File: src/rtl/por_pkg.sv
// Shared definitions for the power-up qualifier and the POR debug decode.
package por_pkg;

  // Qualifier FSM states; the encoding is exported on filt_state for debug.
  typedef enum logic [1:0] {
    LOW     = 2'b00,
    QUAL_UP = 2'b01,
    HIGH    = 2'b10,
    QUAL_DN = 2'b11
  } pwup_state_e;

  // Saturation value of the rejected-glitch counter.
  localparam logic [7:0] GLITCH_MAX = 8'hFF;

  // The qualified level is high while the supply is good or still being re-qualified low.
  function automatic logic state_is_high(input pwup_state_e st);
    return (st == HIGH) || (st == QUAL_DN);
  endfunction

endpackage

File: src/rtl/por_sync.sv
// N-stage synchroniser for a single asynchronous bit into the local clock domain.
module por_sync #(
  parameter int N = 2
) (
  input  logic clk,
  input  logic rst,
  input  logic d_i,
  output logic q_o
);

  logic [N-1:0] sync_q;

  // Shift the raw input through the chain; reset clears every stage.
  always_ff @(posedge clk) begin
    if (rst) begin
      sync_q <= {N{1'b0}};
    end else begin
      sync_q <= {sync_q[N-2:0], d_i};
    end
  end

  assign q_o = sync_q[N-1];

endmodule

File: src/rtl/por_pwup_qual.sv
// Power-up qualifier: synchronises the supply-trip comparator and applies
// slow-rise / fast-fall debounce, with a sticky brown-out flag and a
// saturating rejected-glitch counter for debug.
module por_pwup_qual
  import por_pkg::*;
#(
  parameter int UP_CNT      = 64,
  parameter int DN_CNT      = 4,
  parameter int CNT_W       = 8,
  parameter int SYNC_STAGES = 2
) (
  input  logic       osc_ck,
  input  logic       rst,
  input  logic       cmp_raw,
  input  logic       force_pwup,
  input  logic       clr_bod,
  output logic       pwup_filt,
  output logic       bod_flag,
  output logic [7:0] glitch_cnt,
  output logic [1:0] filt_state
);

  localparam logic [CNT_W-1:0] UP_LAST = CNT_W'(UP_CNT - 1);
  localparam logic [CNT_W-1:0] DN_LAST = CNT_W'(DN_CNT - 1);
  localparam logic [CNT_W-1:0] CNT_ONE = CNT_W'(1);

  logic              s_cmp_s;
  pwup_state_e       state_q, state_d;
  logic [CNT_W-1:0]  cnt_q, cnt_d;
  logic              pwup_q, pwup_d;
  logic              bod_q, bod_d;
  logic [7:0]        glitch_q, glitch_d;
  logic              glitch_ev_s;
  logic              bod_set_s;

  por_sync #(.N(SYNC_STAGES)) u_sync (
    .clk (osc_ck),
    .rst (rst),
    .d_i (cmp_raw),
    .q_o (s_cmp_s)
  );

  // Next-state and counter logic; force overrides qualification without side effects.
  always_comb begin
    state_d     = state_q;
    cnt_d       = cnt_q;
    glitch_ev_s = 1'b0;
    bod_set_s   = 1'b0;
    if (force_pwup) begin
      state_d = HIGH;
      cnt_d   = '0;
    end else begin
      case (state_q)
        LOW: begin
          if (s_cmp_s) begin
            state_d = QUAL_UP;
            cnt_d   = CNT_ONE;
          end else begin
            state_d = LOW;
            cnt_d   = '0;
          end
        end
        QUAL_UP: begin
          if (s_cmp_s) begin
            if (cnt_q == UP_LAST) begin
              state_d = HIGH;
              cnt_d   = '0;
            end else begin
              cnt_d = cnt_q + CNT_ONE;
            end
          end else begin
            state_d     = LOW;
            cnt_d       = '0;
            glitch_ev_s = 1'b1;
          end
        end
        HIGH: begin
          if (!s_cmp_s) begin
            state_d = QUAL_DN;
            cnt_d   = CNT_ONE;
          end else begin
            state_d = HIGH;
            cnt_d   = '0;
          end
        end
        QUAL_DN: begin
          if (!s_cmp_s) begin
            if (cnt_q == DN_LAST) begin
              state_d   = LOW;
              cnt_d     = '0;
              bod_set_s = 1'b1;
            end else begin
              cnt_d = cnt_q + CNT_ONE;
            end
          end else begin
            state_d     = HIGH;
            cnt_d       = '0;
            glitch_ev_s = 1'b1;
          end
        end
        default: begin
          state_d = LOW;
          cnt_d   = '0;
        end
      endcase
    end
  end

  // Flag, saturating counter and output-level next values.
  always_comb begin
    pwup_d = state_is_high(state_d);
    if (bod_set_s) begin
      bod_d = 1'b1;
    end else if (clr_bod) begin
      bod_d = 1'b0;
    end else begin
      bod_d = bod_q;
    end
    if (glitch_ev_s && (glitch_q != GLITCH_MAX)) begin
      glitch_d = glitch_q + 8'd1;
    end else begin
      glitch_d = glitch_q;
    end
  end

  // State, counter and output registers with synchronous reset.
  always_ff @(posedge osc_ck) begin
    if (rst) begin
      state_q  <= LOW;
      cnt_q    <= '0;
      pwup_q   <= 1'b0;
      bod_q    <= 1'b0;
      glitch_q <= 8'd0;
    end else begin
      state_q  <= state_d;
      cnt_q    <= cnt_d;
      pwup_q   <= pwup_d;
      bod_q    <= bod_d;
      glitch_q <= glitch_d;
    end
  end

  assign pwup_filt  = pwup_q;
  assign bod_flag   = bod_q;
  assign glitch_cnt = glitch_q;
  assign filt_state = state_q;

endmodule

File: config.mk
export PLATFORM = ihp-sg13g2
export DESIGN_NAME = por_pwup_qual
export DESIGN_NICKNAME = d
export VERILOG_FILES = /design/src/rtl/por_pkg.sv /design/src/rtl/por_sync.sv /design/src/rtl/por_pwup_qual.sv
export SDC_FILE = /design/constraint.sdc
export NUM_CORES = 1
export LEC_CHECK = 0
export BUFFER_PORTS_ARGS = -buffer_cell sg13g2_buf_4
export CAP_MARGIN = 10
export CORE_MARGIN = 20
export CORE_UTILIZATION = 30
export DETAILED_ROUTE_END_ITERATION = 8
export MAX_ROUTING_LAYER = Metal4
export SLEW_MARGIN = 10
export SYNTH_ARGS = -nofsm -noshare
export SYNTH_HDL_FRONTEND = slang
export SYNTH_SLANG_ARGS = --single-unit
File: constraint.sdc
create_clock -name osc_ck -period 1.2 [get_ports osc_ck]
set_input_delay 0.06 -clock osc_ck [delete_from_list [all_inputs] [get_ports osc_ck]]
set_output_delay 0.06 -clock osc_ck [all_outputs]
set_load 0.02 [all_outputs]
=== After elaboration in Yosys (flattened, before gate mapping) ===
Index checks and enable logic that the tools add are counted.

* Bits of input ports: 5
* Logic and storage cells: 46
* Register bits: 22

* Muxes and demuxes: 25
* $add $sub $neg: 2
* Eq/ne operators: 8
* Reduce and logical (&&, ||, !) cells: 5

{| class="wikitable"
|+ Operators by type and width
! kind !! number
|-
| $mux 8 || 4
|-
| $pmux 8 s4 || 1
|-
| $add 8x1->8 const B || 2
|-
| $mux 1 || 13
|-
| $mux 2 || 5
|-
| $eq 2x2->1 const B || 4
|-
| $eq 8x2->1 const B || 1
|-
| $eq 8x6->1 const B || 1
|-
| $ne 8x8->1 const B || 1
|-
| $pmux 2 s4 || 1
|-
| $eq 2x1->1 const B || 1
|-
| $logic_not 2->1 || 1
|-
| $pmux 1 s2 || 1
|-
| $reduce_bool 2->1 || 1
|-
| $reduce_or 2->1 || 1
|-
| $logic_and 1x1->1 || 1
|-
| $logic_or 1x1->1 || 1
|}

=== Logic depth before layout (Yosys ltp) ===
Gate-level depths: netlist (run 1).

* Depth after elaboration: 7
* Mapped depth: 5

=== By module ===
From an unflattened synthesis (run 1), not the netlist that was laid out.

* Cells, all modules: 112
* Area total of the unflattened synthesis: 1,914.2 µm²

{| class="wikitable"
|+ Modules (own cells, without submodules)
! module !! instances !! seq. area each (µm²) !! cells an instance !! area an instance (µm²)
|-
| por_pwup_qual || 1 || 930.8 || 107 || 1,790.8
|-
| por_sync || 1 || 98.0 || 5 || 123.4
|}

=== Worst setup path before layout (run 1) ===
No wires, ideal clock.

* Kind: register to register
* From: reg state_q[1], in the netlist filt_state[1]
* To: reg glitch_q[5], in the netlist glitch_cnt[5]
* Buffers on the path: 0
* Data arrival time: 0.885 ns
* Clock period less this slack: 1.011 ns
* Cell stages (with the launch flop): 5
* Library setup time: 0.126 ns
* Setup slack: 0.189 ns
* Path through: dfrbpq_1 xor2_1 nor3_2 and4_1 nor3_1

* Word-level cells in the longest chain between the ends: 4
* Elaborated cells on any way between the ends: 5

{| class="wikitable"
|+ RTL lines
! item !! RTL line !! source
|-
| from (decl) || por_pwup_qual.sv:28 || <nowiki>pwup_state_e state_q, state_d;</nowiki>
|-
| from (signal assigned) || por_pwup_qual.sv:135 || <nowiki>state_q <= state_d;</nowiki>
|-
| $eq 2x2->1 or $eq 2x1->1 (tied branches) || por_pwup_qual.sv:53 || <nowiki>case (state_q)</nowiki>
|-
| $pmux 1 s2 * || por_pwup_qual.sv:53 ||
|-
| $mux 1 * || por_pwup_qual.sv:49 || <nowiki>if (force_pwup) begin</nowiki>
|-
| $logic_and 1x1->1 * || por_pwup_qual.sv:119 || <nowiki>if (glitch_ev_s && (glitch_q != GLITCH_MAX)) begin</nowiki>
|-
| to (signal assigned) || por_pwup_qual.sv:139 || <nowiki>glitch_q <= glitch_d;</nowiki>
|-
| to (decl) || por_pwup_qual.sv:32 || <nowiki>logic [7:0] glitch_q, glitch_d;</nowiki>
|}

Mark *: on every way between the ends. The rest lies on a longest branch, timed or not.
A chain may end at the register's enable or synchronous reset.

=== Worst setup path after layout (run 1) ===
* From: reg glitch_q[1], in the netlist glitch_cnt[1]
* To: reg glitch_q[6], in the netlist glitch_cnt[6]

* Word-level cells in the longest chain between the ends: 2
* Elaborated cells on any way between the ends: 3

{| class="wikitable"
|+ RTL lines
! item
|-
| parallel branches: the longest is 2 deep, another holds $add 8x1->8
|}

Parallel ways; which one is timed is not known.

==> flow_metrics.py, run 1 <==
metrics = {
    "timing": {
        "fanout_violations": 0,
        "final_hold_viol_count": 0,
        "rsz_0062_raised_after_global_routing": "no",
        "worstMarginPinSlew_ns": 0.259,
        "fin_skew_ns": 0.00567,
        "timing.final.crit_period_ns": 1.04,
        "final_critical_path_setup_slack_ns": 0.155,
        "final_max_slew_viol_count": 0,
        "fin_crit_sh": 0.871,
        "fmax_mhz": 957,
        "slew_headroom": 0.897,
        "finalSetupViolCount": 0,
        "setup_tns_ns": 0,
    },
    "synth": {
        "synth_top_cell_by_area": "sg13g2_dfrbpq_1",
        "avgSynthCellArea_um2": 16.8,
        "share_of_the_synthesized_area_in_the_top_cell_type": 0.524,
        "ys_types": 27,
        "synth_sequential_area_ratio": 0.524,
        "leading_register_cell_type_out_of_synthesis": "sg13g2_dfrbpq_1",
        "syn-cell-area_um2": 1960,
        "post_synth_inst_count": 117,
        "synthesized_flop_and_latch_total": 21,
        "netlist_top_cells_area": "sg13g2_dfrbpq_1 (52%), sg13g2_nor2_1 (5.5%), sg13g2_nor2b_1 (4.6%)",
        "yosys_warnings": 1,
    },
    "final_layout": {
        "postLayoutCellArea_um2": 2460,
        "area_delta_synth_final_pct": 25.2,
        "multiInputGateArea_um2": 867,
        "final.fill_count": 384,
        "num_antenna_cells": 0,
        "nNetsFinal": 167,
        "sequential_cell_area_um2": 1030,
        "mostFrequentLayoutCells": "sg13g2_dfrbpq_1 (21), sg13g2_tiehi (21), sg13g2_buf_4 (21)",
        "final_util": 0.404,
        "layout-drive-gt1-share": 0.153,
    },
    "setup_path": {
        "r2r_end": "glitch_cnt[6]$_SDFFE_PP0P_",
        "timing.critical_path.slowest_stage_cell": "sg13g2_dfrbpq_1",
        "crit_fanout": 8,
        "reg2reg_setup_slack_ns": 0.16,
        "slowest_delay_ns": 0.25,
        "timing.critical_path.required_ns": 1.27,
        "setup.worst_path.start_class": "flip-flop",
        "data_arrival_critical_path_ns": 1.11,
        "rr_startpoint": "glitch_cnt[1]$_SDFFE_PP0P_",
        "reg2reg_depth": 5,
        "crit_chain": "nand4_1 > nor3_2 > buf_8 > and4_1 > nor3_1",
        "type_of_the_worst_setup_path": "flip-flop to flip-flop",
        "crit_path_end_kind": "flip-flop",
    },
    "floorplan": {
        "start_util": 0.322,
        "tapcell.inserted": 0,
        "die_h_um": 121,
        "dieArea_um2": 14600,
        "die_w_um": 121,
        "std_cell_rows": 20,
        "core-area_um2": 6100,
        "ios": 17,
    },
    "placed_design": {
        "detailedPlacementHpwl_um": 2730,
        "pre_cts_ws_ns": 0.125,
        "port-buffer-count": 16,
        "gp_routability_congestion": 0.595,
        "placed_cell_area_um2": 2350,
    },
    "clock_network": {
        "clk_transition_reported_paths_ns": 0.05,
        "cts-buffers-inserted": 5,
        "clock_tree_from_tritoncts": "built",
        "clock-sinks": 21,
        "cts_max_level": 2,
        "cts.root.buffer_cell": "sg13g2_buf_4",
        "postCtsSetupRepairBufs": 0,
        "cts-resized-gates": 0,
        "cts_max_path_buffers": 2,
        "clkLatencyLatePin_ns": 0.19,
        "holdBufCountCts": 0,
    },
    "power": {
        "power_total_uw": 1340,
        "total_leakage_power_uw": 0.236,
        "power-per-cell-area_nw_per_um2": 543,
        "vdd_drop_max_mv": 8.04,
    },
    "job": {
        "max-cap-violations": 0,
    },
    "global_routing": {
        "via_count_of_the_first_global_routing_pass": 943,
        "grt_usage": 0.0505,
        "grt_max_degree": 9,
        "antenna_violations_before_repair": 0,
        "global_route_wire_length_before_repair_um": 5750,
        "grt.overflow.total": 0,
    },
    "route": {
        "route.metal3.wl_um": 1310,
        "metal2Wirelength_um": 1990,
        "detail_route.iter0.violations": 83,
        "route.detailed.drc": 0,
        "wl_metal4_um": 49,
        "drt-vias-per-instance": 5.56,
        "ant_nets": 0,
        "postRouteWirelength_um": 3350,
        "detail_route.first_pass.iterations": 4,
        "detail_route.wl_per_cell_um": 20.6,
        "dr_total_vias": 906,
    },
    "status": {
        "run_status": "completed",
    },
    "hold_path": {
        "cell_depth_of_the_worst_min_delay_path": 2,
        "worstHoldStart": "cmp_raw",
        "worst_hold_check_path_type": "input pin to flip-flop",
        "hold_path_end": "u_sync.sync_q[0]$_SDFF_PP0_",
    },
}
[per-layer routing]
metal / global-route usage / share of wire / vias to the layer above
Metal5: - / 0 / -
Metal4: 0 / 0.015 / 0
Metal3: 0.0525 / 0.39 / 15
Metal2: 0.0982 / 0.59 / 401
Metal1: - / - / 490
[cell usage after synthesis, types with 3 or more instances]
cell type / count
sg13g2_dfrbpq_1: 21
sg13g2_nor2_1: 15
sg13g2_nor2b_1: 10
sg13g2_nand2_1: 8
sg13g2_a21oi_1: 7
sg13g2_inv_1: 7
sg13g2_nand4_1: 6
sg13g2_nand3_1: 5
sg13g2_and2_1: 4
sg13g2_xor2_1: 4
sg13g2_and4_1: 3
sg13g2_mux2_1: 3
sg13g2_nor3_1: 3
[logic make-up (layout without fill, tap and decap cells)]
group | Yosys count | count (layout) | synth area share
other | 1 | 21 | 0.00369
flip-flops | 21 | 21 | 0.524
AND/OR/NAND/NOR | 63 | 63 | 0.301
buffers and inverters | 10 | 36 | 0.0314
XOR/XNOR | 6 | 6 | 0.0443
AO/OA/AOI/OAI | 13 | 13 | 0.0683
multiplexers | 3 | 3 | 0.0277
[state kept, by name (all words and copies together), names as in the netlist]
register and count:
bod_flag 1, cnt_q 8, filt_state 2, glitch_cnt 8, u_sync.sync_q 2
[worst max path at each step]
stage                                from  slack [ns]  cells past startpoint                          to
2_1_floorplan    filt_state[1]$_SDFF_PP0_        0.19                      4  glitch_cnt[5]$_SDFFE_PP0P_
3_3_place_gp   glitch_cnt[1]$_SDFFE_PP0P_        0.19                      4  glitch_cnt[5]$_SDFFE_PP0P_
3_5_place_dp   glitch_cnt[1]$_SDFFE_PP0P_        0.12                      4  glitch_cnt[5]$_SDFFE_PP0P_
4_1_cts        glitch_cnt[1]$_SDFFE_PP0P_        0.10                      4  glitch_cnt[6]$_SDFFE_PP0P_
5_1_grt        glitch_cnt[1]$_SDFFE_PP0P_        0.07                      4  glitch_cnt[2]$_SDFFE_PP0P_
6_report       glitch_cnt[1]$_SDFFE_PP0P_        0.16                      5  glitch_cnt[6]$_SDFFE_PP0P_
[report_power, final]
| group | switching, µW | total, µW | internal, µW |
|---|---|---|---|
| Sequential | 3.75 | 958 | 954 |
| Combinational | 34.2 | 59.1 | 24.9 |
| Clock | 159 | 320 | 161 |
| Total | 196 | 1340 | 1140 |
[critical path: cells and delay by family, from the launching register on]
| kind | cells | cell delay, ns |
|---|---|---|
| and+or+nand+nor | 4 | 0.56 |
| buffers and inverters | 1 | 0.11 |
| DFF | 1 | 0.25 |
[stage by stage]
stage,hold WS [ns],std cells
floorplan,0.150,137
global placement,0.214,154
detailed placement,0.214,154
CTS,0.0107,162
global route,0.00729,163
finish,0.0201,163
[layout make-up]
class                      count  area share
sequential                    21       0.418
multi-input combinational     85       0.353
timing repair buffer          21       0.116
tie                           21      0.0619
clock buffer                   5      0.0295
inverter                       7      0.0155
clock inverter                 3     0.00664
(Power assumes the default switching activity.)
==> run 2: changes to the inputs <==
clock period = 0.98 ns   (was 1.2 ns; I/O delays follow)
==> run 2 against run 1 <==
Utilization rose by 3.2 points. Clock skew is essentially flat. Non-clock buffer count grew 14. Sequential power grew 23%. Critical path type unchanged.
==> flow_metrics.py, run 2 (same netlist as run 1, synthesis figures left out) <==
metrics = {
    "status": {
        "run_status": "completed",
    },
    "timing": {
        "final_max_slew_viol_count": 0,
        "hold_slack_ns": 0.0808,
        "slew_headroom": 0.924,
        "fanout_violations": 0,
        "final_critical_path_setup_slack_ns": 0.0255,
        "worstMarginPinSlew_ns": 0.191,
        "fin_skew_ns": 0.00530,
        "rsz_0062_raised_after_global_routing": "yes",
        "final_hold_viol_count": 0,
        "fmax_mhz": 1050,
        "timing.final.crit_period_ns": 0.955,
        "finalSetupViolCount": 0,
        "fin_crit_sh": 0.974,
    },
    "final_layout": {
        "mostFrequentLayoutCells": "sg13g2_buf_4 (22), sg13g2_tiehi (21), sg13g2_nor2_1 (14)",
        "postLayoutCellArea_um2": 2650,
        "layout_commonest_cell": "sg13g2_buf_4",
        "layout-drive-gt1-share": 0.271,
        "stdcell_count": 177,
        "num_antenna_cells": 0,
        "nNetsFinal": 181,
        "area_delta_synth_final_pct": 35.0,
    },
    "route": {
        "detail_route.wl_per_cell_um": 19.9,
        "route.detailed.drc": 0,
        "ant_nets": 0,
        "detail_route.first_pass.iterations": 4,
        "postRouteWirelength_um": 3520,
        "detail_route.iter0.violations": 79,
        "dr_total_vias": 934,
        "drt-vias-per-instance": 5.28,
    },
    "global_routing": {
        "grt_max_degree": 9,
        "use_metal3": 0.0538,
        "gr-usage-metal4": 0,
        "via_count_of_the_first_global_routing_pass": 921,
        "global_route_wire_length_before_repair_um": 5440,
        "use_metal2": 0.0890,
        "antenna_violations_before_repair": 0,
        "grt.overflow.total": 0,
        "gr-max-usage-layer": "Metal2",
        "grt_usage": 0.0482,
    },
    "power": {
        "total_leakage_power_uw": 0.227,
        "power-per-cell-area_nw_per_um2": 626,
        "vdd_drop_max_mv": 3.67,
        "power_total_uw": 1660,
    },
    "setup_path": {
        "rr_startpoint": "glitch_cnt[1]$_SDFFE_PP0P_",
        "crit_fanout": 4,
        "reg2reg_setup_slack_ns": 0.03,
        "timing.critical_path.required_ns": 1.05,
        "data_arrival_critical_path_ns": 1.02,
        "setup.worst_path.start_class": "flip-flop",
        "reg2reg_depth": 5,
        "crit_path_end_kind": "flip-flop",
        "r2r_end": "glitch_cnt[0]$_SDFFE_PP0P_",
        "type_of_the_worst_setup_path": "flip-flop to flip-flop",
    },
    "clock_network": {
        "clkLatencyLatePin_ns": 0.19,
        "clock_tree_from_tritoncts": "built",
        "cts.root.buffer_cell": "sg13g2_buf_4",
        "clock-sinks": 21,
        "cts-buffers-inserted": 5,
        "cts_max_path_buffers": 2,
        "cts_max_level": 2,
        "clk_transition_reported_paths_ns": 0.04,
    },
    "placed_design": {
        "pre_cts_ws_ns": -0.0643,
        "placed_cells_incl_taps": 163,
        "detailedPlacementHpwl_um": 2800,
        "port-buffer-count": 16,
        "placed_cell_area_um2": 2420,
        "gp_routability_congestion": 0.623,
    },
    "floorplan": {
        "die_w_um": 121,
        "tapcell.inserted": 0,
        "start_util": 0.322,
        "die_h_um": 121,
        "std_cell_rows": 20,
        "ios": 17,
        "dieArea_um2": 14600,
        "core-area_um2": 6100,
    },
    "hold_path": {
        "worst_hold_check_path_type": "input pin to flip-flop",
        "worstHoldStart": "force_pwup",
        "cell_depth_of_the_worst_min_delay_path": 3,
        "hold_path_end": "filt_state[1]$_SDFF_PP0_",
    },
    "job": {
        "max-cap-violations": 0,
    },
}
[run 2: cell count changes in the layout (fill, tap and decap cells not counted), sizes merged]
cell / before / now
buf: 26 / 39
dlygate4sd3: 0 / 1
[run 2: power by group]
part,total (µW),internal (µW),switching [µW]
clock,394,197,197
combinational,89.3,40.6,48.7
sequential,1180,1170,4.42
total,1660,1410,250
[run 2: critical path, stage by stage, from the launching register on]
cell and delay [ns]:
sg13g2_dfrbpq_2 0.19, sg13g2_nand4_1 0.13, sg13g2_buf_1 0.10, sg13g2_nor3_2 0.18
sg13g2_nor2b_1 0.09, sg13g2_mux2_1 0.14
[run 2: area by class of cell]
type | instances | area (µm²)
Inverter | 7 | 38.1
Timing Repair Buffer | 35 | 408
Clock buffer | 5 | 72.6
Sequential cell | 21 | 1050
Multi-Input combinational cell | 85 | 918
Clock inverter | 3 | 16.3
Tie cell | 21 | 152
Fill cell | 376 | 3440
[run 2: how the worst max path moves through the flow]
stage                                start                         end
5_1_grt         glitch_cnt[1]$_SDFFE_PP0P_  glitch_cnt[0]$_SDFFE_PP0P_
2_1_floorplan   glitch_cnt[0]$_SDFFE_PP0P_  glitch_cnt[5]$_SDFFE_PP0P_
6_report        glitch_cnt[1]$_SDFFE_PP0P_  glitch_cnt[0]$_SDFFE_PP0P_
4_1_cts        u_sync.sync_q[1]$_SDFF_PP0_  glitch_cnt[2]$_SDFFE_PP0P_
3_3_place_gp   u_sync.sync_q[1]$_SDFF_PP0_  glitch_cnt[5]$_SDFFE_PP0P_
3_5_place_dp   u_sync.sync_q[1]$_SDFF_PP0_  glitch_cnt[5]$_SDFFE_PP0P_
[run 2: what timing repair did]
action / 4_1_cts / 5_1_grt
hold endpoints to repair: 0 / 1
pin swaps: 2 / 8
setup endpoints to repair: 6 / 9
hold buffers: 0 / 1
setup buffers: 2 / 3
resized for setup: 0 / 15
[run 2: per-layer routing]
layer,vias to the layer above,wire (µm)
Metal5,-,0
Metal3,29,1430
Metal4,0,119
Metal2,387,1980
Metal1,518,-
[run 2: metrics by stage]
step | setup TNS [ns] | util
floorplan | 0 | -
global placement | -0.0159 | 0.397
detailed placement | -0.181 | 0.397
CTS | -0.0219 | 0.417
global route | -0.122 | 0.435
finish | 0 | 0.435
==> run 3: changes to the inputs <==
==> constraint.sdc (replaced) <==
create_clock -name osc_ck -period 0.8 [get_ports osc_ck]
set_input_delay 0.2 -clock osc_ck [delete_from_list [all_inputs] [get_ports osc_ck]]
set_output_delay 0.2 -clock osc_ck [all_outputs]
set_load 0.02 [all_outputs]
==> run 3 against run 2 <==
The flow now finishes with violations (setup timing). Worst hold slack better by 0.080 ns. Worst setup slack lost 0.20 ns. Utilization is 6.3 points higher. Non-clock buffer count up 29. Sequential power increased by 22%. Die area is the same. Clock skew about the same.
==> flow_metrics.py, run 3 (same netlist as run 1, synthesis figures left out) <==
metrics = {
    "placed_design": {
        "placed_cells_incl_taps": 190,
        "port-buffer-count": 16,
        "placed_cell_area_um2": 2650,
        "detailedPlacementHpwl_um": 3110,
        "gp_routability_congestion": 0.621,
        "pre_cts_ws_ns": -0.196,
    },
    "global_routing": {
        "gr-usage-metal4": 0,
        "grt_max_degree": 9,
        "grt_usage": 0.0576,
        "global_route_wire_length_before_repair_um": 6580,
        "use_metal3": 0.0553,
        "antenna_violations_before_repair": 0,
        "gr-max-usage-layer": "Metal2",
        "via_count_of_the_first_global_routing_pass": 1093,
        "grt.overflow.total": 0,
        "use_metal2": 0.118,
    },
    "route": {
        "detail_route.first_pass.iterations": 4,
        "detail_route.iter0.violations": 76,
        "postRouteWirelength_um": 4090,
        "dr_total_vias": 1055,
        "route.detailed.drc": 0,
        "detail_route.wl_per_cell_um": 19.8,
        "ant_nets": 0,
        "drt-vias-per-instance": 5.12,
    },
    "timing": {
        "fin_skew_ns": 0.00550,
        "fmax_mhz": 1030,
        "final_hold_viol_count": 0,
        "final_max_slew_viol_count": 0,
        "slew_headroom": 0.925,
        "timing.final.crit_period_ns": 0.975,
        "fanout_violations": 0,
        "rsz_0062_raised_after_global_routing": "yes",
        "finalSetupViolCount": 17,
        "fin_crit_sh": 1.22,
        "worstMarginPinSlew_ns": 0.188,
        "final_critical_path_setup_slack_ns": -0.175,
    },
    "final_layout": {
        "nNetsFinal": 210,
        "final.fill_count": 365,
        "area_delta_synth_final_pct": 54.5,
        "num_antenna_cells": 0,
        "mostFrequentLayoutCells": "sg13g2_buf_1 (27), sg13g2_tiehi (21), sg13g2_buf_4 (14), sg13g2_buf_8 (14), sg13g2_buf_2 (14)",
        "layout-drive-gt1-share": 0.340,
        "final_util": 0.498,
        "postLayoutCellArea_um2": 3040,
        "stdcell_count": 206,
        "layout_commonest_cell": "sg13g2_buf_1",
    },
    "setup_path": {
        "data_arrival_critical_path_ns": 1.06,
        "setup.worst_path.start_class": "flip-flop",
        "type_of_the_worst_setup_path": "flip-flop to flip-flop",
        "crit_path_end_kind": "flip-flop",
        "timing.critical_path.required_ns": 0.88,
        "crit_fanout": 8,
    },
    "job": {
        "max-cap-violations": 0,
    },
    "floorplan": {
        "dieArea_um2": 14600,
        "core-area_um2": 6100,
        "std_cell_rows": 20,
        "tapcell.inserted": 0,
        "die_h_um": 121,
        "die_w_um": 121,
        "ios": 17,
        "start_util": 0.322,
    },
    "clock_network": {
        "cts_max_path_buffers": 2,
        "cts-buffers-inserted": 5,
        "holdBufCountCts": 0,
        "clk_transition_reported_paths_ns": 0.05,
        "clkLatencyLatePin_ns": 0.19,
        "cts_max_level": 2,
        "clock-sinks": 21,
        "cts.root.buffer_cell": "sg13g2_buf_4",
        "clock_tree_from_tritoncts": "built",
    },
    "power": {
        "vdd_drop_max_mv": 7.90,
        "power-per-cell-area_nw_per_um2": 678,
        "total_leakage_power_uw": 0.210,
        "power_total_uw": 2060,
    },
    "status": {
        "failed_checks": "setup timing",
        "run_status": "complete, but fails checks",
    },
    "hold_path": {
        "worst_hold_check_path_type": "input pin to flip-flop",
    },
}
-- run 3: cell types whose count changed in the layout (fill, tap and decap cells not counted), moves of 2 or more --
cell | before | now
sg13g2_dfrbpq_1 | 11 | 9
sg13g2_nor2_1 | 14 | 12
sg13g2_dfrbpq_2 | 10 | 12
sg13g2_nand2_1 | 7 | 5
sg13g2_buf_4 | 22 | 14
sg13g2_nand2_2 | 1 | 3
sg13g2_buf_8 | 1 | 14
sg13g2_nor2_2 | 1 | 3
sg13g2_buf_1 | 13 | 27
sg13g2_buf_2 | 3 | 14
-- run 3: timing repair --
action | 4_1_cts | 5_1_grt
gates resized for setup | 29 | 22
cloned | 0 | 0
endpoints found under the setup margin | 28 | 29
pin swaps | 11 | 14
setup buffers | 6 | 5
-- run 3: cell type report --
| cell class | count | area [µm²] | share of cell area |
|---|---|---|---|
| Sequential cell | 21 | 1050 | 0.346 |
| Multi-Input combinational cell | 85 | 922 | 0.304 |
| Timing Repair Buffer | 64 | 784 | 0.258 |
| Tie cell | 21 | 152 | 0.0502 |
| Clock buffer | 5 | 72.6 | 0.0239 |
| Inverter | 7 | 38.1 | 0.0126 |
| Clock inverter | 3 | 16.3 | 0.00538 |
-- run 3: report_power, final --
part           total [µW]  internal, µW  switching (µW)
Combinational         131          65.8            64.8
Clock                 485           242             243
Sequential           1440          1440            6.08
-- run 3: worst paths after layout --
kind / endpoint / cells past startpoint / slack, ns / start
worst min register to register: u_sync.sync_q[1]$_SDFF_PP0_ / 1 / 0.27 / u_sync.sync_q[0]$_SDFF_PP0_
worst max register to register: glitch_cnt[6]$_SDFFE_PP0P_ / 6 / -0.17 / glitch_cnt[1]$_SDFFE_PP0P_
worst min-delay path: u_sync.sync_q[0]$_SDFF_PP0_ / 2 / 0.16 / cmp_raw
worst max-delay path: glitch_cnt[6]$_SDFFE_PP0P_ / 6 / -0.17 / glitch_cnt[1]$_SDFFE_PP0P_
-- run 3: through the flow --
step	TNS, ns	hold slack (ns)
2_1_floorplan	-0.967	0.246
3_3_place_gp	-1.96	0.249
3_5_place_dp	-2.51	0.255
4_1_cts	-1.89	0.154
5_1_grt	-3.35	0.144
6_report	-2.15	0.161
-- run 3: layer usage --
layer   up-vias  wire, µm
Metal1      575         -
Metal2      460      2510
Metal3       20      1510
Metal4        0        66
Metal5        -         0
-- run 3: critical path, cell delays in order, from the launching register on --
cell             delay, ns
sg13g2_dfrbpq_2       0.20
sg13g2_nand4_1        0.14
sg13g2_buf_1          0.11
sg13g2_nor3_2         0.12
sg13g2_buf_8          0.11
sg13g2_and4_1         0.14
sg13g2_nor3_1         0.04
